### src/rtl/ctc_pkg.sv
// ----------------------------------------------------------------------------
// Package: ctc_pkg
// Constants and types shared by the serial-instruction-bus blocks. It holds
// the word-time states of the instruction capture window, the instruction
// type codes, the whole-word opcodes that the address sequencer decodes, the
// layout of a captured instruction word, and the next-address select codes.
// ----------------------------------------------------------------------------
package ctc_pkg;

    // Word-time states on sys_cnt
    localparam logic [5:0] T_FIRST     = 6'd0;   // first state of a word time
    localparam logic [5:0] T_ITYPE0    = 6'd45;  // itype[0] is on IS here
    localparam logic [5:0] T_BODY0     = 6'd47;  // body[0] is on IS here
    localparam logic [5:0] T_BODY_LAST = 6'd54;  // body[7] is on IS here; word complete
    localparam logic [5:0] T_LAST      = 6'd55;  // decode state

    // Instruction type field (word[1:0])
    localparam logic [1:0] ITYPE_JSB = 2'b01;
    localparam logic [1:0] ITYPE_BRN = 2'b11;

    // Whole-word opcodes
    localparam logic [9:0] OP_RTN    = 10'b00_0011_0000;
    localparam logic [9:0] OP_KEYJMP = 10'b00_1101_0000;

    // Captured instruction word; IS delivers it LSB first
    typedef struct packed {
        logic [7:0] body;
        logic [1:0] itype;
    } is_word_t;

    // Source of the next ROM address
    typedef enum logic [2:0] {
        NXT_INC,   // adr + 1
        NXT_ZERO,  // power-on
        NXT_JUMP,  // body of JSB / taken branch
        NXT_POP,   // return address
        NXT_KEY    // key code
    } nxt_sel_e;

endpackage

### src/rtl/is_deser.sv
// ----------------------------------------------------------------------------
// Module: is_deser
// Gated 10-bit serial-to-parallel shifter for the instruction bus. IS is
// shifted in LSB first during T45..T54; the assembled word is stable from
// T55 until the next T45. After reset the shifter stays idle until it sees
// a T45, so a word cut short by reset never produces a partial capture.
// Ports:
//   i_clk      in   system clock
//   i_rst_n    in   asynchronous active-low reset
//   i_sys_cnt  in   word-time state
//   i_is       in   serial instruction bus
//   o_word     out  captured instruction word {body, itype}
// ----------------------------------------------------------------------------
module is_deser
    import ctc_pkg::*;
(
    input  logic       i_clk,
    input  logic       i_rst_n,
    input  logic [5:0] i_sys_cnt,
    input  logic       i_is,
    output is_word_t   o_word
);

    logic       r_armed;
    logic [9:0] r_sr;
    logic       w_in_win;
    logic       w_shift;

    assign w_in_win = (i_sys_cnt >= T_ITYPE0) && (i_sys_cnt <= T_BODY_LAST);
    // A capture may only begin at the first bit of a word.
    assign w_shift  = w_in_win && (r_armed || (i_sys_cnt == T_ITYPE0));

    // NOTE: state registers use non-blocking assignments so every flop samples
    // the pre-edge values, independent of statement order.
    always_ff @(posedge i_clk or negedge i_rst_n) begin
        if (!i_rst_n) begin
            r_armed <= 1'b0;
            r_sr    <= '0;
        end else begin
            if (i_sys_cnt == T_ITYPE0)
                r_armed <= 1'b1;
            if (w_shift)
                r_sr <= {i_is, r_sr[9:1]};
        end
    end

    assign o_word = is_word_t'(r_sr);

endmodule

### src/rtl/rom_adr_seq.sv
// ----------------------------------------------------------------------------
// Module: rom_adr_seq
// ROM address sequencer for the serial instruction bus. Captures each
// instruction word from IS, decides the next ROM address at the last state
// of the word time and serializes the current address on IA, LSB first.
// Handles increment, branch on no carry, JSB/RTN and the key-code jump.
// Ports:
//   cph2     in   system clock (posedge)
//   nrst     in   asynchronous active-low reset
//   sys_cnt  in   word-time state 0..WORD_LEN-1; larger values are idle
//   pon      in   power-on; forces the address to 0 and silences IA
//   is       in   serial instruction bus
//   carry    in   datapath carry
//   kcode    in   latched key code
//   ia       out  serial ROM address
//   adr      out  current ROM address
//   rtn_adr  out  top-of-stack return address
//   rtn_adr2 out  second stack level (only with ROM_ADR_SEQ_STACK2_EN)
// Configuration macro: ROM_ADR_SEQ_STACK2_EN selects a two-level return stack.
// ----------------------------------------------------------------------------
module rom_adr_seq
    import ctc_pkg::*;
#(
    parameter int ADR_W      = 8,
    parameter int T_IA_START = 4,
    parameter int WORD_LEN   = 56
) (
    input  logic             cph2,
    input  logic             nrst,
    input  logic [5:0]       sys_cnt,
    input  logic             pon,
    input  logic             is,
    input  logic             carry,
    input  logic [5:0]       kcode,
    output logic             ia,
    output logic [ADR_W-1:0] adr,
    output logic [ADR_W-1:0] rtn_adr
`ifdef ROM_ADR_SEQ_STACK2_EN
    ,
    output logic [ADR_W-1:0] rtn_adr2
`endif
);

    localparam logic [5:0] T_DECODE = 6'(WORD_LEN - 1);
    localparam logic [5:0] IA_FIRST = 6'(T_IA_START);

    is_word_t         w_word;
    nxt_sel_e         w_sel;
    logic             w_push;
    logic [ADR_W-1:0] w_adr_inc;
    logic [ADR_W-1:0] w_adr_nxt;
    logic             w_ia_bit;

    logic [ADR_W-1:0] r_adr;
    logic [ADR_W-1:0] r_rtn_adr;
    logic             r_carry_f;
    logic             r_carry_acc;
`ifdef ROM_ADR_SEQ_STACK2_EN
    logic [ADR_W-1:0] r_rtn_adr2;
`endif

    is_deser u_is_deser (
        .i_clk     (cph2),
        .i_rst_n   (nrst),
        .i_sys_cnt (sys_cnt),
        .i_is      (is),
        .o_word    (w_word)
    );

    // Wraps modulo 2^ADR_W with no flag.
    assign w_adr_inc = r_adr + ADR_W'(1);

    // Next-address priority. r_carry_f still holds the previous word's carry
    // here, which is what the branch must test.
    // NOTE: every always_comb output gets a default first so no path can
    // leave it unassigned and infer a latch.
    always_comb begin
        w_sel  = NXT_INC;
        w_push = 1'b0;
        if (pon) begin
            w_sel = NXT_ZERO;
        end else if (w_word.itype == ITYPE_JSB) begin
            w_sel  = NXT_JUMP;
            w_push = 1'b1;
        end else if (w_word.itype == ITYPE_BRN) begin
            w_sel = r_carry_f ? NXT_INC : NXT_JUMP;
        end else if (w_word == OP_RTN) begin
            w_sel = NXT_POP;
        end else if (w_word == OP_KEYJMP) begin
            w_sel = NXT_KEY;
        end
    end

    always_comb begin
        w_adr_nxt = w_adr_inc;
        case (w_sel)
            NXT_ZERO: w_adr_nxt = '0;
            NXT_JUMP: w_adr_nxt = ADR_W'(w_word.body);
            NXT_POP:  w_adr_nxt = r_rtn_adr;
            NXT_KEY:  w_adr_nxt = ADR_W'(kcode);
            default:  w_adr_nxt = w_adr_inc;
        endcase
    end

    // IA serializer: bit i of adr goes out in state IA_FIRST+i; out-of-window
    // and idle states leave the default of 0.
    always_comb begin
        w_ia_bit = 1'b0;
        for (int i = 0; i < ADR_W; i++) begin
            if (sys_cnt == IA_FIRST + 6'(i))
                w_ia_bit = r_adr[i];
        end
    end

    assign ia = w_ia_bit & ~pon;

    always_ff @(posedge cph2 or negedge nrst) begin
        if (!nrst) begin
            r_adr       <= '0;
            r_rtn_adr   <= '0;
            r_carry_f   <= 1'b0;
            r_carry_acc <= 1'b0;
`ifdef ROM_ADR_SEQ_STACK2_EN
            r_rtn_adr2  <= '0;
`endif
        end else begin
            // Carry seen anywhere in the word, restarted at T0.
            if (sys_cnt == T_FIRST)
                r_carry_acc <= carry;
            else if (sys_cnt < T_DECODE)
                r_carry_acc <= r_carry_acc | carry;

            if (sys_cnt == T_DECODE) begin
                r_carry_f <= r_carry_acc | carry;
                r_adr     <= w_adr_nxt;
`ifdef ROM_ADR_SEQ_STACK2_EN
                if (w_push) begin
                    r_rtn_adr2 <= r_rtn_adr;
                    r_rtn_adr  <= w_adr_inc;
                end else if (w_sel == NXT_POP) begin
                    // Bottom entry is kept, so it duplicates after a pop.
                    r_rtn_adr  <= r_rtn_adr2;
                end
`else
                if (w_push)
                    r_rtn_adr <= w_adr_inc;
`endif
            end
        end
    end

    assign adr     = r_adr;
    assign rtn_adr = r_rtn_adr;
`ifdef ROM_ADR_SEQ_STACK2_EN
    assign rtn_adr2 = r_rtn_adr2;
`endif

endmodule

### config.mk
export PLATFORM = asap7
export DESIGN_NAME = rom_adr_seq
export DESIGN_NICKNAME = d
export VERILOG_FILES = /design/src/rtl/ctc_pkg.sv /design/src/rtl/is_deser.sv /design/src/rtl/rom_adr_seq.sv
export SDC_FILE = /design/constraint.sdc
export NUM_CORES = 1
export LEC_CHECK = 0
export BUFFER_PORTS_ARGS = -buffer_cell BUFx3_ASAP7_75t_R
export CORE_MARGIN = 1
export CORE_UTILIZATION = 57
export CORNER = WC
export DETAILED_ROUTE_END_ITERATION = 6
export GPL_TIMING_DRIVEN = 1
export PLACE_DENSITY = 0.81
export SLEW_MARGIN = 20
export SYNTH_ARGS = -nofsm -noshare
export SYNTH_HDL_FRONTEND = slang
export SYNTH_SLANG_ARGS = --single-unit
### constraint.sdc
# times in ps, capacitances in fF
create_clock -name cph2 -period 450 [get_ports cph2]
set_input_delay 45 -clock cph2 [delete_from_list [all_inputs] [get_ports cph2]]
set_output_delay 45 -clock cph2 [all_outputs]
set_load 0.5 [all_outputs]
### asap7_excerpts/config.mk
# From asap7/config.mk (excerpt)
# The design's config.mk overrides what is set with ?=.
export DONT_USE_CELLS          = *x1p*_ASAP7* *xp*_ASAP7*
export DONT_USE_CELLS          += SDF* ICG*
export IO_PLACER_H             ?= M4
export IO_PLACER_V             ?= M5
export PLACE_DENSITY ?= 0.60
export MIN_ROUTING_LAYER       ?= M2
export MIN_CLK_ROUTING_LAYER   ?= M4
export MAX_ROUTING_LAYER       ?= M7
### asap7_excerpts/tech.lef
# From asap7/lef/asap7_tech_1x_201209.lef (excerpt)
LAYER M1
  TYPE ROUTING ;
  DIRECTION VERTICAL ;
  PITCH 0.036 ;
  WIDTH 0.018 ;
END M1
LAYER M2
  TYPE ROUTING ;
  DIRECTION HORIZONTAL ;
  WIDTH 0.018 ;
  PITCH 0.045 0.036 ;
END M2
LAYER M3
  TYPE ROUTING ;
  DIRECTION VERTICAL ;
  PITCH 0.036 ;
  WIDTH 0.018 ;
END M3
LAYER M4
  TYPE ROUTING ;
  DIRECTION HORIZONTAL ;
  PITCH 0.048 ;
  WIDTH 0.024 ;
END M4
LAYER M5
  TYPE ROUTING ;
  DIRECTION VERTICAL ;
  PITCH 0.048 ;
  WIDTH 0.024 ;
END M5
LAYER M6
  TYPE ROUTING ;
  DIRECTION HORIZONTAL ;
  PITCH 0.064 ;
  WIDTH 0.032 ;
END M6
LAYER M7
  TYPE ROUTING ;
  DIRECTION VERTICAL ;
  PITCH 0.064 ;
  WIDTH 0.032 ;
  TYPE ROUTING ;
  DIRECTION VERTICAL ;
END M7
# From asap7/lef/asap7sc7p5t_28_R_1x_220121a.lef (excerpt)
SITE asap7sc7p5t
  CLASS CORE ;
  SIZE 0.054 BY 0.270 ;
END asap7sc7p5t
### asap7_excerpts/setRC.tcl
# From asap7/setRC.tcl (excerpt)
# Resistance in kohm and capacitance in fF, per um of wire. Final timing uses extracted values instead.
set_layer_rc -layer M2 -resistance 4.62311E-02 -capacitance 1.84542E-01
set_layer_rc -layer M3 -resistance 3.63251E-02 -capacitance 1.53955E-01
set_layer_rc -layer M4 -resistance 2.03083E-02 -capacitance 1.89434E-01
set_layer_rc -layer M5 -resistance 1.93005E-02 -capacitance 1.71593E-01
set_layer_rc -layer M6 -resistance 1.18619E-02 -capacitance 1.76146E-01
set_layer_rc -layer M7 -resistance 1.25311E-02 -capacitance 1.47030E-01
set_wire_rc -signal -resistance 3.23151E-02 -capacitance 1.73323E-01
set_wire_rc -clock -resistance 5.13971E-02 -capacitance 1.44549E-01
### asap7_excerpts/cells.lib
/* Parts of the Liberty data used for synthesis and timing (excerpt, values as in the source).
   Cells: for some kinds of gate, the type with the most total area after synthesis of run 1. It
   also covers part of the worst setup path after layout of run 1. Delay tables are given for some
   arcs of that path, cut to the rows and columns near its slews and loads. Where several tables fit
   an arc's edges, the slowest sets its delay; tables that set no delay on this path are left out.
   Units and nominal conditions, the same in each file, are given once. Other cells, attributes and
   tables are omitted. */
/* asap7/lib/NLDM/asap7sc7p5t_AO_RVT_SS_nldm_211120.lib.gz */
library (asap7sc7p5t_AO_RVT_SS_nldm_211120) {
  delay_model : table_lookup;
  capacitive_load_unit (1,ff);
  leakage_power_unit : "1pW";
  time_unit : "1ps";
  voltage_unit : "1V";
  nom_temperature : 100;
  nom_voltage : 0.63;
  operating_conditions (PVT_0P63V_100C) {
    process : 1;
    temperature : 100;
    voltage : 0.63;
  }
  lu_table_template (delay_template_7x7_x1) {
    variable_1 : input_net_transition;
    variable_2 : total_output_net_capacitance;
  }
  cell (AOI22x1_ASAP7_75t_R) {
    area : 0.1458;
    pin (Y) {
      direction : output;
      function : "(!A1 * !B1) + (!A1 * !B2) + (!A2 * !B1) + (!A2 * !B2)";
      timing () {
        related_pin : "B2";
        timing_sense : negative_unate;
        timing_type : combinational;
        when : "(!A1 * A2 * B1)";
        cell_rise (delay_template_7x7_x1) {
          index_1 ("20, 40, 80");
          index_2 ("0.72, 1.44");
          values ( \
            "21.4683, 26.244", \
            "25.736, 31.018", \
            "31.3758, 37.7522" \
          );
        }
      }
    }
    pin (A1) {
      direction : input;
      capacitance : 0.987656;
    }
    pin (A2) {
      direction : input;
      capacitance : 1.12209;
    }
    pin (B1) {
      direction : input;
      capacitance : 0.901128;
    }
    pin (B2) {
      direction : input;
      capacitance : 1.03835;
    }
  }
}
/* asap7/lib/NLDM/asap7sc7p5t_INVBUF_RVT_SS_nldm_220122.lib.gz */
library (asap7sc7p5t_INVBUF_RVT_SS_nldm_211120) {
  lu_table_template (delay_template_7x7_x1) {
    variable_1 : input_net_transition;
    variable_2 : total_output_net_capacitance;
  }
  cell (BUFx2_ASAP7_75t_R) {
    area : 0.0729;
    pin (Y) {
      direction : output;
      function : "A";
      timing () {
        related_pin : "A";
        timing_sense : positive_unate;
        timing_type : combinational;
        cell_fall (delay_template_7x7_x1) {
          index_1 ("40, 80, 160");
          index_2 ("1.44, 2.88");
          values ( \
            "39.9892, 44.6455", \
            "51.0861, 56.051", \
            "65.5947, 71.0918" \
          );
        }
      }
    }
    pin (A) {
      direction : input;
      capacitance : 0.5065;
    }
  }
  cell (INVx1_ASAP7_75t_R) {
    area : 0.04374;
    leakage_power () {
      value : 707.158;
    }
    pin (Y) {
      direction : output;
      function : "!A";
    }
    pin (A) {
      direction : input;
      capacitance : 0.578766;
    }
  }
}
/* asap7/lib/NLDM/asap7sc7p5t_OA_RVT_SS_nldm_211120.lib.gz */
library (asap7sc7p5t_OA_RVT_SS_nldm_211120) {
  lu_table_template (delay_template_7x7_x1) {
    variable_1 : input_net_transition;
    variable_2 : total_output_net_capacitance;
  }
  cell (OA21x2_ASAP7_75t_R) {
    area : 0.10206;
    leakage_power () {
      value : 2495.68;
    }
    pin (Y) {
      direction : output;
      function : "(A1 * B) + (A2 * B)";
    }
    pin (A1) {
      direction : input;
      capacitance : 0.513005;
    }
    pin (A2) {
      direction : input;
      capacitance : 0.542924;
    }
    pin (B) {
      direction : input;
      capacitance : 0.531608;
    }
  }
  cell (OA33x2_ASAP7_75t_R) {
    area : 0.1458;
    pin (Y) {
      direction : output;
      function : "(A1 * B1) + (A1 * B2) + (A1 * B3) + (A2 * B1) + (A2 * B2) + (A2 * B3) + (A3 * B1) + (A3 * B2) + (A3 * B3)";
      timing () {
        related_pin : "B3";
        timing_sense : positive_unate;
        timing_type : combinational;
        when : "(A1 * !A2 * !A3 * !B1 * !B2)";
        cell_fall (delay_template_7x7_x1) {
          index_1 ("20, 40");
          index_2 ("1.44, 2.88, 5.76");
          values ( \
            "59.5156, 66.6483, 77.7076", \
            "64.6765, 71.7889, 82.8351" \
          );
        }
      }
    }
    pin (A1) {
      direction : input;
      capacitance : 0.47547;
    }
    pin (A2) {
      direction : input;
      capacitance : 0.447283;
    }
    pin (A3) {
      direction : input;
      capacitance : 0.509;
    }
    pin (B1) {
      direction : input;
      capacitance : 0.507334;
    }
    pin (B2) {
      direction : input;
      capacitance : 0.487607;
    }
    pin (B3) {
      direction : input;
      capacitance : 0.543279;
    }
  }
}
/* asap7/lib/NLDM/asap7sc7p5t_SEQ_RVT_SS_nldm_220123.lib */
library (asap7sc7p5t_SEQ_RVT_SS_nldm_220123) {
  lu_table_template (delay_template_7x7) {
    variable_1 : input_net_transition;
    variable_2 : total_output_net_capacitance;
  }
  cell (DFFASRHQNx1_ASAP7_75t_R) {
    area : 0.37908;
    leakage_power () {
      value : 4004.39;
    }
    pin (QN) {
      direction : output;
      function : "IQN";
      timing () {
        related_pin : "CLK";
        timing_sense : non_unate;
        timing_type : rising_edge;
        cell_fall (delay_template_7x7) {
          index_1 ("40, 80");
          index_2 ("0.72, 1.44");
          values ( \
            "92.7843, 102.134", \
            "103.8, 113.186" \
          );
        }
      }
    }
    pin (CLK) {
      direction : input;
      capacitance : 0.433982;
    }
    pin (D) {
      direction : input;
      capacitance : 0.527811;
    }
    pin (RESETN) {
      direction : input;
      capacitance : 0.704025;
    }
    pin (SETN) {
      direction : input;
      capacitance : 1.02641;
    }
    ff (IQN,IQNN) {
      clear : "!SETN";
      clocked_on : "CLK";
      next_state : "!D";
      preset : "!RESETN";
    }
  }
}
/* asap7/lib/NLDM/asap7sc7p5t_SIMPLE_RVT_SS_nldm_211120.lib.gz */
library (asap7sc7p5t_SIMPLE_RVT_SS_nldm_211120) {
  lu_table_template (delay_template_7x7_x1) {
    variable_1 : input_net_transition;
    variable_2 : total_output_net_capacitance;
  }
  cell (NAND2x1_ASAP7_75t_R) {
    area : 0.08748;
    leakage_power () {
      value : 1019.9;
    }
    pin (Y) {
      direction : output;
      function : "(!A) + (!B)";
    }
    pin (A) {
      direction : input;
      capacitance : 0.924899;
    }
    pin (B) {
      direction : input;
      capacitance : 0.924444;
    }
  }
  cell (OR3x1_ASAP7_75t_R) {
    area : 0.08748;
    leakage_power () {
      value : 1201.74;
    }
    pin (Y) {
      direction : output;
      function : "(A) + (B) + (C)";
      timing () {
        related_pin : "C";
        timing_sense : positive_unate;
        timing_type : combinational;
        cell_fall (delay_template_7x7_x1) {
          index_1 ("40, 80");
          index_2 ("1.44, 2.88");
          values ( \
            "55.4759, 64.4735", \
            "61.5917, 70.8082" \
          );
        }
      }
    }
    pin (A) {
      direction : input;
      capacitance : 0.549179;
    }
    pin (B) {
      direction : input;
      capacitance : 0.510903;
    }
    pin (C) {
      direction : input;
      capacitance : 0.511424;
    }
  }
  cell (OR5x1_ASAP7_75t_R) {
    area : 0.11664;
    pin (Y) {
      direction : output;
      function : "(A) + (B) + (C) + (D) + (E)";
      timing () {
        related_pin : "B";
        timing_sense : positive_unate;
        timing_type : combinational;
        cell_fall (delay_template_7x7_x1) {
          index_1 ("5, 10, 20, 40");
          index_2 ("1.44, 2.88, 5.76");
          values ( \
            "70.4435, 81.6111, 99.6817", \
            "71.3741, 82.5929, 100.613", \
            "73.1558, 84.3325, 102.435", \
            "76.8357, 87.997, 106.074" \
          );
        }
      }
    }
    pin (A) {
      direction : input;
      capacitance : 0.483058;
    }
    pin (B) {
      direction : input;
      capacitance : 0.434739;
    }
    pin (C) {
      direction : input;
      capacitance : 0.433194;
    }
    pin (D) {
      direction : input;
      capacitance : 0.434474;
    }
    pin (E) {
      direction : input;
      capacitance : 0.47167;
    }
  }
  cell (XNOR2x2_ASAP7_75t_R) {
    area : 0.16038;
    pin (Y) {
      direction : output;
      function : "(A * B) + (!A * !B)";
      timing () {
        related_pin : "B";
        timing_sense : positive_unate;
        timing_type : combinational;
        when : "A";
        cell_fall (delay_template_7x7_x1) {
          index_1 ("10, 20, 40");
          index_2 ("1.44, 2.88");
          values ( \
            "41.0996, 46.6549", \
            "43.4133, 48.9818", \
            "48.033, 53.5825" \
          );
        }
      }
    }
    pin (A) {
      direction : input;
      capacitance : 0.902191;
    }
    pin (B) {
      direction : input;
      capacitance : 0.858791;
    }
  }
}
### Word level (Yosys, flattened, before mapping)

Cells that the tools add are included.

| word-level totals | value |
|---|---|
| flip-flop bits (word level) | 29 |
| input port bits | 17 |
| output and inout port bits | 17 |
| logic and storage cells | 56 |

| operators by class | value |
|---|---|
| $add $sub $neg | 1 |
| magnitude comparators | 3 |
| equality and inequality tests | 18 |
| mux-type cells | 19 |
| bitwise operators | 3 |
| reductions and logical operators | 6 |

Operators with widths:

| kind | count |
|---|---|
| one-hot mux 8 bit (4 select lines) | 1 |
| == test 6 x 3 -> 1 bit, second input constant | 4 |
| == test 6 x 4 -> 1 bit, second input constant | 4 |
| 2-to-1 mux 3 bit | 5 |
| == test 6 bit, second input constant | 2 |
| 2-to-1 mux 1 bit | 12 |
| == test 10 x 6 -> 1 bit, second input constant | 1 |
| == test 10 x 8 -> 1 bit, second input constant | 1 |
| adder 8 x 1 -> 8 bit, second input constant | 1 |
| == test 3 x 2 -> 1 bit, second input constant | 2 |
| greater-or-equal comparator 6 bit, second input constant | 1 |
| less-or-equal comparator 6 bit, second input constant | 1 |
| logical NOT 6 bit | 1 |
| less-than comparator 6 bit, second input constant | 1 |
| == test 3 x 1 -> 1 bit, second input constant | 1 |
| == test 3 bit, second input constant | 1 |
| == test 2 x 1 -> 1 bit, second input constant | 1 |
| == test 2 bit, second input constant | 1 |
| logical AND 1 bit | 2 |
| 2-to-1 mux 2 bit | 1 |
| AND reduction 2 bit | 1 |
| nonzero test 2 bit | 1 |
| bitwise AND 1 bit | 1 |
| logical OR 1 bit | 1 |
| 2 further kinds | 2 |

### Longest topological paths before layout

Gate-level depths: netlist of run 1.

| logic depth | value |
|---|---|
| depth after elaboration | 10 |
| depth in mapped cells | 8 |
| depth with buffers taken out | 5 |

### Hierarchy

From an unflattened synthesis of run 1, not the netlist that was laid out.

| unflattened totals | value |
|---|---|
| cells, all modules | 227 |
| area, all modules | 29.874 um^2 |

By module, submodules not included:

| module | times used | cells each | area each (um^2) | sequential area each (um^2) |
|---|---|---|---|---|
| rom_adr_seq | 1 | 167 | 21.199 | 6.823 |
| is_deser | 1 | 60 | 8.675 | 4.170 |

### Worst setup path before layout of run 1

Ideal clock, no wire load.

| timing | value |
|---|---|
| path type | register to register |
| from | register r_adr[4], in the netlist adr[4] |
| to | register r_adr[7], in the netlist adr[7] |
| setup time | 40.7 ps |
| arrival time | 379.8 ps |
| data required time | 409.3 ps |
| setup slack | 29.5 ps |
| cell stages (with the launch flop) | 6 |
| buffers on the path | 0 |
| period minus slack after synthesis | 420.5 ps |
| cells stage by stage | DFFASRHQNx1 OR5x1 OR3x1 XNOR2x2 OA33x2 AOI22x1 |

| on the way | value |
|---|---|
| longest elaborated chain between the ends | 2 |

RTL lines:

| element | line | text |
|---|---|---|
| start: declaration | rom_adr_seq.sv:54 | `logic [ADR_W-1:0] r_adr;` |
| start signal: assignment | rom_adr_seq.sv:135 | `r_adr <= w_adr_nxt;` |
| adder 8 x 1 -> 8 bit | rom_adr_seq.sv:71 | `assign w_adr_inc = r_adr + ADR_W'(1);` |
| one-hot mux 8 bit (4 select lines) | rom_adr_seq.sv:96 | `case (w_sel)` |

Every way passes these cells.
A chain may end at the register's enable or synchronous reset.

### Worst setup path in the final report of run 1

| timing | value |
|---|---|
| from | register r_adr[1], in the netlist adr[1] |
| to | register r_adr[7], in the netlist adr[7] |

Same word-level chain as after synthesis.

### Cells and area after synthesis of run 1, for the excerpt's cell types

Cells by type:

| cell | count | area (um^2) |
|---|---|---|
| DFFASRHQNx1 | 29 | 10.993 |
| NAND2x1 | 21 | 1.837 |
| OA21x2 | 14 | 1.429 |
| INVx1 | 31 | 1.356 |
| OR3x1 | 11 | 0.962 |
| AOI22x1 | 5 | 0.729 |
| XNOR2x2 | 4 | 0.642 |
| BUFx2 | 7 | 0.510 |
| OR5x1 | 3 | 0.350 |
| OA33x2 | 1 | 0.146 |
| other types (22) | 82 | 9.098 |
| all cells | 208 | 28.052 |

### Slew, load and delay along the final worst setup path of run 1

Loads are pin plus wire capacitance. Wire resistance can move a delay away from a plain table lookup.

| launch | value |
|---|---|
| path type | register to register |
| launch clock arrival | 74.0 ps |

Arc by arc:

| cell | pins | transitions | input wire delay (ps) | input slew (ps) | output load (fF) | arc delay (ps) |
|---|---|---|---|---|---|---|
| DFFASRHQNx1 | CLK to QN | rise to fall | 0.0 | 41.8 | 1.35 | 101.5 |
| BUFx2 | A to Y | fall to fall | 0.1 | 43.2 | 0.82 | 38.8 |
| OR5x1 | B to Y | fall to fall | 0.1 | 12.5 | 2.61 | 80.8 |
| OR3x1 | C to Y | fall to fall | 0.1 | 46.9 | 1.48 | 56.7 |
| XNOR2x2 | B to Y | fall to fall | 0.1 | 27.3 | 2.34 | 48.4 |
| OA33x2 | B3 to Y | fall to fall | 0.5 | 23.9 | 1.16 | 59.1 |
| AOI22x1 | B2 to Y | fall to rise | 0.1 | 24.8 | 0.76 | 22.8 |

| at the end point | value |
|---|---|
| arrival time | 483.1 ps |
| data required time | 491.7 ps |
| setup slack | 8.6 ps |

==> results.sh, run 1 <==
export IMPL_wire_per_inst_um=1.70
export IMPL_slew_viol_final=0
export IMPL_setup_viol=0
export IMPL_crit_fanout=3
export IMPL_avgSynthCellArea_um2=0.135
export IMPL_m2_length_um=222
export IMPL_multi_input_area_um2=14.6
export IMPL_htree_levels=2
export IMPL_gp_congestion=0.568
export IMPL_regArea_um2=11.0
export IMPL_syn_inst=208
export IMPL_diodes=0
export IMPL_ant_nets=0
export IMPL_power_uw=255
export IMPL_yosys_area_share_simple_pct=23.6
export IMPL_synth_top_area_share_pct=39.2
export IMPL_synth_ff_type="DFFASRHQNx1"
export IMPL_max_slew_margin_rel_pct=46.0
export IMPL_status="complete, no violations"
export IMPL_grt_pass1_wl_um=919
export IMPL_dr_wl_m3_um=265
export IMPL_tns_ps=0
export IMPL_synth_xor_area_share_pct=3.43
export IMPL_num_vias=2238
export IMPL_die_h_um=9.02
export IMPL_drt_vias_per_instance=6.62
export IMPL_finalCriticalPeriod_ps=441
export IMPL_start_util_pct=59.7
export IMPL_max_freq_ghz=2.27
export IMPL_clock_sinks=29
export IMPL_hp_class="input pin to flip-flop"
export IMPL_powerDensity_mw_per_mm2=7290
export IMPL_portBuffers=33
export IMPL_crit_required_ps=492
export IMPL_clk_latency_ps=76
export IMPL_cp_arrival_ps=483
export IMPL_max_clock_path_buffers=2
export IMPL_grt_use_total_pct=9.15
export IMPL_firstDrtPassIters=3
export IMPL_dp_hpwl_um=438
export IMPL_synth_compound_area_share_pct=25.1
export IMPL_cap_violations=0
export IMPL_die_w_um=9.02
export IMPL_synth_seq_cells=29
export IMPL_core_area_um2=47.0
export IMPL_skew_ps=7.06
export IMPL_io_pins=34
export IMPL_async_flop_share_pct=100
export IMPL_final_util_pct=74.4
export IMPL_area_growth_pct=24.7
export IMPL_netlist_area_um2=28.1
export IMPL_holdWs_ps=2.41
export IMPL_grt_pass1_vias=1961
export IMPL_rsz0062_at_grt="no"
export IMPL_rows=25
export IMPL_yosys_warnings=1
export IMPL_ir_worst_vdd_v=0.00149
export IMPL_dieArea_um2=81.3
export IMPL_dr_wl_m4_um=63
export IMPL_cts_root_buf="BUFx2"
export IMPL_worstMarginPinSlew_ps=173
export IMPL_drive_above_1_share_pct=39.6
export IMPL_fillers=264
export IMPL_cp_start_kind="flip-flop"
export IMPL_drc=0
export IMPL_hold_viol=0
export IMPL_clk_pin_slew_worst_paths_ps=42
export IMPL_cp_end_kind="flip-flop"
export IMPL_ys_types=32
export IMPL_fin_crit_sh_pct=98.1
export IMPL_drt_iter0_drc=33
export IMPL_synthAdderAreaFrac_pct=0
export IMPL_synthTopCellsByArea="DFFASRHQNx1 39%, NAND2x1 6.5%, OA21x2 5.1%"
export IMPL_finalWirelength_um=574
export IMPL_fin_nets=304
export IMPL_grt_overflow_total=0
export IMPL_grt_start_max_net_pins=30
export IMPL_synth_top_cell_by_area="DFFASRHQNx1"
export IMPL_numCtsBuffers=5
export IMPL_seq_area_frac_synth_pct=39.2
export IMPL_path_class="flip-flop to flip-flop"
export IMPL_synth_comb_area_leader="compound AO/OA/AOI/OAI gates"
export IMPL_p_leak_nw=364
export IMPL_tritoncts="built"
-- area by class of cell --
cell class	count	area share [%]
multi-input combinational	136	41.8
sequential	29	31.4
timing repair buffer	55	13.0
tap	50	4.17
inverter	31	3.96
tie	29	3.63
clock buffer	7	1.75
clock inverter	1	0.208
-- routing by layer --
| layer | up-vias | global-route usage, % | part of all wire, % |
|---|---|---|---|
| M6 | 0 | 0 | 0 |
| M3 | 142 | 17.2 | 46 |
| M2 | 1233 | 21.4 | 39 |
| M5 | 0 | 3.49 | 3.8 |
| M1 | 841 | - | - |
| M7 | - | 0 | 0 |
| M4 | 22 | 3.02 | 11 |
-- what timing repair did --
item | 4_1_cts | 5_1_grt
setup buffers | 2 | 6
pin swaps | 0 | 0
endpoints found under the setup margin | 1 | 1
endpoints found under the hold margin | 29 | 11
gates resized for setup | 1 | 6
hold buffers | 1 | 1
-- cells in the final DEF, fill, tap and decap left out, drive strengths merged, types with 3 or more instances in the layout --
cell type / count
OA21: 14
NOR2: 9
DFFASRHQN: 29
OR5: 3
OA211: 8
AOI22: 5
OR3: 11
AO21: 10
AND2: 10
NAND2: 21
AND3: 3
OAI21: 4
OR2: 4
BUF: 62
OR4: 6
XNOR2: 4
AOI21: 7
INV: 32
TIEHI: 29
-- cells in the mapped netlist, types with 5 or more instances --
master,n
BUFx2,7
INVx1,31
AO21x1,10
OR3x1,11
NAND2x1,21
OR4x1,6
OA211x2,8
AND2x2,10
OA21x2,14
AOI22x1,5
NOR2x1,9
DFFASRHQNx1,29
AOI21x1,7
-- final timing paths --
path                            depth (start not counted)             startpoint                      to  slack [ps]
min in group asynchronous                               3                   nrst  rtn_adr[0]$_DFFE_PN0P_          22
worst max-delay path                                    6     adr[1]$_DFFE_PN0P_      adr[7]$_DFFE_PN0P_           9
worst max register to register                          6     adr[1]$_DFFE_PN0P_      adr[7]$_DFFE_PN0P_           9
worst min register to register                          1  r_carry_f$_DFFE_PN0P_   r_carry_f$_DFFE_PN0P_          89
max in group asynchronous                               3                   nrst      adr[1]$_DFFE_PN0P_         380
worst min-delay path                                    3               kcode[0]      adr[0]$_DFFE_PN0P_           2
-- through the flow --
step / area [um2] / instances / setup slack, ps
2_1_floorplan: 29.3 / 236 / 29.5
3_3_place_gp: 33.5 / 320 / 36.6
3_5_place_dp: 33.5 / 320 / 37.5
4_1_cts: 34.4 / 331 / 2.66
5_1_grt: 35.0 / 338 / 0.243
6_report: 35.0 / 338 / 8.58
-- state kept, by name, indices dropped and copies added, names as in the netlist --
signal and cells:
u_is_deser.o_word 10, adr 8, rtn_adr 8, r_carry_acc 1
r_carry_f 1, u_is_deser.r_armed 1
-- where the power goes --
| part | leakage, nW | switching [mW] | total (mW) | internal (mW) |
|---|---|---|---|---|
| combinational | 278 | 0.0567 | 0.121 | 0.0637 |
| clock | 10.0 | 0.0207 | 0.0378 | 0.0171 |
| sequential | 76.3 | 0.0164 | 0.0967 | 0.0802 |
| total | 364 | 0.0937 | 0.255 | 0.161 |
-- critical path: stages, from the launching register on --
cell and delay [ps]:
DFFASRHQNx1 101, BUFx2 39, OR5x1 81, OR3x1 57, XNOR2x2 48, OA33x2 59
AOI22x1 23
-- logic make-up after synthesis --
kind of cell | count (synthesis)
buffers and inverters | 42
flip-flops | 29
XOR/XNOR | 6
other | 1
AND/OR/NAND/NOR | 72
AO/OA/AOI/OAI | 58
Note: power is estimated with default switching activity, not from simulation.
==> inputs of run 2 (changes only) <==
--- a/config.mk
+++ b/config.mk
@@ -5,13 +5,14 @@
 export SDC_FILE = /design/constraint.sdc
 export NUM_CORES = 1
 export LEC_CHECK = 0
+export ABC_AREA = 1
 export BUFFER_PORTS_ARGS = -buffer_cell BUFx3_ASAP7_75t_R
 export CORE_MARGIN = 1
-export CORE_UTILIZATION = 57
+export CORE_UTILIZATION = 58
 export CORNER = WC
 export DETAILED_ROUTE_END_ITERATION = 6
 export GPL_TIMING_DRIVEN = 1
-export PLACE_DENSITY = 0.81
+export PLACE_DENSITY = 0.82
 export SLEW_MARGIN = 20
 export SYNTH_ARGS = -nofsm -noshare
 export SYNTH_HDL_FRONTEND = slang
==> results.sh, run 2 <==
export IMPL_slew_viol_final=0
export IMPL_ant_nets=0
export IMPL_clk_latency_ps=74
export IMPL_cts_root_buf="BUFx2"
export IMPL_seq_area_frac_synth_pct=33.8
export IMPL_die_h_um=9.48
export IMPL_clk_pin_slew_worst_paths_ps=46
export IMPL_path_common_cell="BUFx3"
export IMPL_m2_length_um=214
export IMPL_dr_wl_m4_um=62
export IMPL_synthTopCellsByArea="DFFASRHQNx1 34%, OAI21x1 10%, NOR2x1 6.7%"
export IMPL_diodes=0
export IMPL_setup_viol=0
export IMPL_final_setup_worst_slack_ps=25.2
export IMPL_seqPwrFrac_pct=33.9
export IMPL_ir_worst_vdd_v=0.00181
export IMPL_drt_iter0_drc=24
export IMPL_tns_ps=0
export IMPL_avgSynthCellArea_um2=0.134
export IMPL_timing_rr_end="adr[5]$_DFFE_PN0P_"
export IMPL_grt_pass1_wl_um=976
export IMPL_largest_reg_flops=10
export IMPL_max_clock_path_buffers=2
export IMPL_min_delay_start="is"
export IMPL_synth_top_cell_by_area="DFFASRHQNx1"
export IMPL_netlist_area_um2=32.5
export IMPL_cp_arrival_ps=380
export IMPL_tritoncts="built"
export IMPL_fin_nets=339
export IMPL_cap_violations=0
export IMPL_netlist_top_cells_count="37 x INVx1, 29 x DFFASRHQNx1, 28 x OAI21x1"
export IMPL_synth_ff_type="DFFASRHQNx1"
export IMPL_cp_end_kind="output pin"
export IMPL_path_class="flip-flop to output pin"
export IMPL_yosys_warnings=1
export IMPL_p_sw_share_pct=42.0
export IMPL_p_comb_share_pct=51.5
export IMPL_rr_worst_depth=8
export IMPL_start_util_pct=59.8
export IMPL_portBuffers=33
export IMPL_max_freq_ghz=2.35
export IMPL_pre_cts_slack_ps=49.5
export IMPL_drive_above_1_share_pct=31.4
export IMPL_grt_use_total_pct=8.67
export IMPL_numCtsBuffers=5
export IMPL_dieArea_um2=89.9
export IMPL_finalCriticalPeriod_ps=425
export IMPL_fin_crit_sh_pct=94.4
export IMPL_mostFrequentLayoutCell="INVx1"
export IMPL_io_pins=34
export IMPL_p_leak_nw=391
export IMPL_grt_overflow_total=0
export IMPL_rows=27
export IMPL_max_slew_margin_rel_pct=58.5
export IMPL_num_vias=2303
export IMPL_layout_common_cells="36 x INVx1, 34 x BUFx3, 29 x DFFASRHQNx1, 29 x TIEHIx1, 28 x OAI21x1"
export IMPL_hold_depth=4
export IMPL_core_area_um2=54.3
export IMPL_firstDrtPassIters=3
export IMPL_finalWirelength_um=590
export IMPL_worst_r2r_setup_slack_ps=46
export IMPL_hp_class="input pin to flip-flop"
export IMPL_ys_types=32
export IMPL_p_sw_uw=102
export IMPL_syn_inst=243
export IMPL_holdPathEnd="u_is_deser.o_word[9]$_DFFE_PN0P_"
export IMPL_dr_wl_m3_um=290
export IMPL_rsz0062_at_grt="no"
export IMPL_grt_pass1_vias=2185
export IMPL_path_cells="BUFx3 > INVx1 > NAND2x1 > AO21x1 > NAND3x1 > AND3x1 > BUFx3"
export IMPL_powerDensity_mw_per_mm2=6180
export IMPL_r2r_start="u_is_deser.o_word[6]$_DFFE_PN0P_"
export IMPL_async_flop_share_pct=100
export IMPL_skew_ps=8.03
export IMPL_clock_sinks=29
export IMPL_status="complete, no violations"
export IMPL_area_growth_pct=21.1
export IMPL_crit_fanout=2
export IMPL_synth_most_common_cell="INVx1"
export IMPL_synth_seq_cells=29
export IMPL_crit_required_ps=405
export IMPL_htree_levels=2
export IMPL_drt_vias_per_instance=6.13
export IMPL_hold_viol=0
export IMPL_dp_hpwl_um=481
export IMPL_cp_slowest_stage_delay_ps=106
export IMPL_crit_slowest_cell="DFFASRHQNx1"
export IMPL_intPower_uw=141
export IMPL_drc=0
export IMPL_cp_start_kind="flip-flop"
export IMPL_die_w_um=9.48
export IMPL_p_clk_share_pct=14.7
export IMPL_synth_top_area_share_pct=33.8
export IMPL_grt_start_max_net_pins=30
export IMPL_wire_per_inst_um=1.57
export IMPL_gp_congestion=0.553
export IMPL_worstMarginPinSlew_ps=133
-- run 2: cell types whose count changed in the layout (fill, tap and decap cells not counted), moves of 5 or more --
cell | previous run | this run
OAI21x1 | 4 | 28
NOR2x1 | 9 | 25
NOR3x1 | 0 | 10
AOI21x1 | 7 | 15
OA211x2 | 8 | 0
INVx1 | 29 | 36
NAND3x1 | 1 | 8
OA21x2 | 14 | 7
OR3x1 | 11 | 5
OR4x1 | 6 | 1
-- run 2: worst max-delay path by stage --
stage,from,to,slack [ps],cells past startpoint
4_1_cts,adr[0]$_DFFE_PN0P_,ia,7,7
3_3_place_gp,u_is_deser.o_word[6]$_DFFE_PN0P_,adr[5]$_DFFE_PN0P_,58,8
3_5_place_dp,u_is_deser.o_word[6]$_DFFE_PN0P_,adr[4]$_DFFE_PN0P_,50,8
2_1_floorplan,u_is_deser.o_word[2]$_DFFE_PN0P_,adr[7]$_DFFE_PN0P_,72,8
5_1_grt,adr[0]$_DFFE_PN0P_,ia,9,7
6_report,adr[0]$_DFFE_PN0P_,ia,25,7
-- run 2: critical path: cells and delay by family, from the launching register on --
kind | cells | cell delay [ps]
buffers and inverters | 3 | 83
AND/OR/NAND/NOR | 3 | 79
flip-flops | 1 | 106
AO/OA/AOI/OAI | 1 | 37
-- run 2: area by class of cell --
class | instances | area (um2)
Clock buffer | 7 | 0.612
Fill cell | 301 | 15.0
Inverter | 45 | 2.22
Multi-Input combinational cell | 163 | 18.6
Sequential cell | 29 | 11.0
Tap cell | 54 | 1.57
Tie cell | 29 | 1.27
Timing Repair Buffer | 49 | 4.07
-- run 2: timing repair --
item / in CTS / in global routing
hold buffers: 2 / 1
endpoints found under the setup margin: 0 / 1
setup buffers: 0 / 1
gates resized for setup: 0 / 2
endpoints found under the hold margin: 30 / 3
-- run 2: power groups by stage --
| stage | Sequential [mW] | Combinational [mW] | Clock, mW |
|---|---|---|---|
| after floorplan | 0.0846 | 0.0961 | 0 |
| after global placement | 0.0835 | 0.123 | 0 |
| after detailed placement | 0.0838 | 0.124 | 0 |
| after CTS | 0.0822 | 0.125 | 0.0364 |
| after global routing | 0.0833 | 0.131 | 0.0384 |
| final | 0.0824 | 0.125 | 0.0357 |
-- run 2: logic make-up after synthesis --
logic type             after synthesis  synth area share (%)
AND/OR/NAND/NOR                     93                  32.9
flip-flops                          29                  33.8
buffers and inverters               50                  8.71
AO/OA/AOI/OAI                       65                  22.0
XOR/XNOR                             5                  2.47
other                                1                 0.135
-- run 2: metrics by stage --
step                area, um2  instances  hold slack, ps  power (mW)  util [%]
floorplan                33.7        271            16.8       0.181         -
global placement         38.4        365            71.4       0.207      70.7
detailed placement       38.4        365            72.3       0.208      70.7
CTS                      39.2        374            2.38       0.243      72.1
global route             39.4        376            14.2       0.253      72.4
finish                   39.4        376            15.8       0.243      72.4
-- run 2: routing by layer --
metal / GRT usage [%] / vias to the layer above / part of all wire, %
M1: - / 903 / -
M2: 19.6 / 1249 / 36
M3: 17.1 / 128 / 49
M4: 2.76 / 23 / 11
M5: 3.02 / 0 / 3.7
M6: 0 / 0 / 0
M7: 0 / - / 0
==> inputs of run 3 (changes only) <==
--- a/config.mk
+++ b/config.mk
@@ -12,7 +12,7 @@
 export CORNER = WC
 export DETAILED_ROUTE_END_ITERATION = 6
 export GPL_TIMING_DRIVEN = 1
-export PLACE_DENSITY = 0.82
+export PLACE_DENSITY = 0.93
 export SLEW_MARGIN = 20
 export SYNTH_ARGS = -nofsm -noshare
 export SYNTH_HDL_FRONTEND = slang
==> results.sh, run 3 (same netlist as run 2, synthesis figures left out) <==
export IMPL_clock_sinks=29
export IMPL_cp_end_kind="output pin"
export IMPL_tritoncts="built"
export IMPL_portBuffers=33
export IMPL_finalWirelength_um=593
export IMPL_area_growth_pct=19.8
export IMPL_start_util_pct=59.8
export IMPL_final_setup_worst_slack_ps=13.6
export IMPL_drive_above_1_share_pct=30.2
export IMPL_gp_congestion=0.551
export IMPL_core_area_um2=54.3
export IMPL_pre_cts_slack_ps=43.7
export IMPL_rsz0062_at_grt="no"
export IMPL_path_class="flip-flop to output pin"
export IMPL_timing_rr_end="adr[4]$_DFFE_PN0P_"
export IMPL_hold_viol=0
export IMPL_drc=0
export IMPL_rr_worst_depth=8
export IMPL_slew_viol_final=0
export IMPL_die_h_um=9.48
export IMPL_crit_required_ps=405
export IMPL_dieArea_um2=89.9
export IMPL_die_w_um=9.48
export IMPL_largest_reg_flops=10
export IMPL_worstMarginPinSlew_ps=142
export IMPL_firstDrtPassIters=3
export IMPL_skew_ps=5.82
export IMPL_tns_ps=0
export IMPL_mostFrequentLayoutCell="INVx1"
export IMPL_htree_levels=2
export IMPL_grt_start_max_net_pins=30
export IMPL_grt_pass1_vias=2284
export IMPL_holdWs_ps=2.43
export IMPL_io_pins=34
export IMPL_num_vias=2292
export IMPL_dp_hpwl_um=491
export IMPL_final_util_pct=71.7
export IMPL_drt_iter0_drc=35
export IMPL_clk_pin_slew_worst_paths_ps=42
export IMPL_rows=27
export IMPL_max_freq_ghz=2.29
export IMPL_finalCriticalPeriod_ps=436
export IMPL_m2_length_um=194
export IMPL_numCtsBuffers=5
export IMPL_max_clock_path_buffers=2
export IMPL_cp_arrival_ps=391
export IMPL_ant_nets=0
export IMPL_fin_nets=334
export IMPL_clk_latency_ps=73
export IMPL_dr_wl_m3_um=316
export IMPL_drt_vias_per_instance=6.16
export IMPL_grt_overflow_total=0
export IMPL_grt_pass1_wl_mm=1.01
export IMPL_cap_violations=0
export IMPL_p_leak_nw=384
export IMPL_fin_crit_sh_pct=97.0
export IMPL_r2r_start="u_is_deser.o_word[5]$_DFFE_PN0P_"
export IMPL_cts_root_buf="BUFx2"
export IMPL_status="complete, no violations"
export IMPL_worst_r2r_setup_slack_ps=37
export IMPL_crit_fanout=5
export IMPL_powerDensity_mw_per_mm2=6140
export IMPL_grt_use_total_pct=8.82
export IMPL_layout_common_cells="37 x INVx1, 33 x BUFx3, 29 x DFFASRHQNx1, 29 x TIEHIx1, 28 x OAI21x1"
export IMPL_cts_resized=0
export IMPL_diodes=0
export IMPL_top_layer_used="M5"
export IMPL_max_slew_margin_rel_pct=55.7
export IMPL_wire_per_inst_um=1.59
export IMPL_power_uw=239
export IMPL_dr_wl_m4_um=57
export IMPL_ir_worst_vdd_v=0.00154
export IMPL_setup_viol=0
export IMPL_hp_class="input pin to async pin"
export IMPL_cp_start_kind="flip-flop"
==> run 3: cell count changes in the layout (fill, tap and decap cells not counted) <==
cell,delta
BUFx8,-1
INVx1,+1
BUFx2,-2
INVx2,-1
BUFx3,-1
==> run 3: area by class of cell <==
type,instances,area (um2)
inverter,45,2.20
timing repair buffer,44,3.69
fill,286,15.4
tap,54,1.57
tie,29,1.27
multi-input combinational,163,18.6
sequential,29,11.0
clock buffer,8,0.583
==> run 3: metal layers <==
layer  global-route usage, %  vias to the layer above
M1                         -                      893
M2                      18.1                     1245
M3                      18.5                      123
M4                      2.99                       31
M5                      3.36                        0
M6                         0                        0
M7                         0                        -
==> run 3: where the power goes <==
part / internal, mW / switching (mW) / total (mW)
combinational: 0.0532 / 0.0681 / 0.122
sequential: 0.0692 / 0.0151 / 0.0843
clock: 0.0138 / 0.0194 / 0.0332
==> run 3: timing repair <==
item / 4_1_cts / 5_1_grt
endpoints found under the setup margin: 0 / 1
hold endpoints to repair: 30 / 0
setup buffers: 0 / 1
hold buffers: 2 / 0
==> run 3: worst max-delay path, stage by stage (launching register included) <==
cell and delay, ps:
DFFASRHQNx1 100, BUFx2 49, INVx1 27, NAND2x1 17, AO21x1 37, NAND3x1 25
AND3x1 39, BUFx3 25
==> run 3: stage by stage <==
step	std cells	cell area, um2
2_1_floorplan	271	33.7
3_3_place_gp	361	38.1
3_5_place_dp	361	38.1
4_1_cts	371	38.9
5_1_grt	372	38.9
6_report	372	38.9
==> run 3: how the worst max path moves through the flow <==
stage | cells past startpoint | to | startpoint
after floorplan | 8 | adr[7]$_DFFE_PN0P_ | u_is_deser.o_word[2]$_DFFE_PN0P_
after global placement | 8 | adr[3]$_DFFE_PN0P_ | u_is_deser.o_word[5]$_DFFE_PN0P_
after detailed placement | 8 | adr[2]$_DFFE_PN0P_ | u_is_deser.o_word[5]$_DFFE_PN0P_
after CTS | 7 | ia | adr[0]$_DFFE_PN0P_
after global routing | 7 | ia | adr[0]$_DFFE_PN0P_
final | 7 | ia | adr[0]$_DFFE_PN0P_
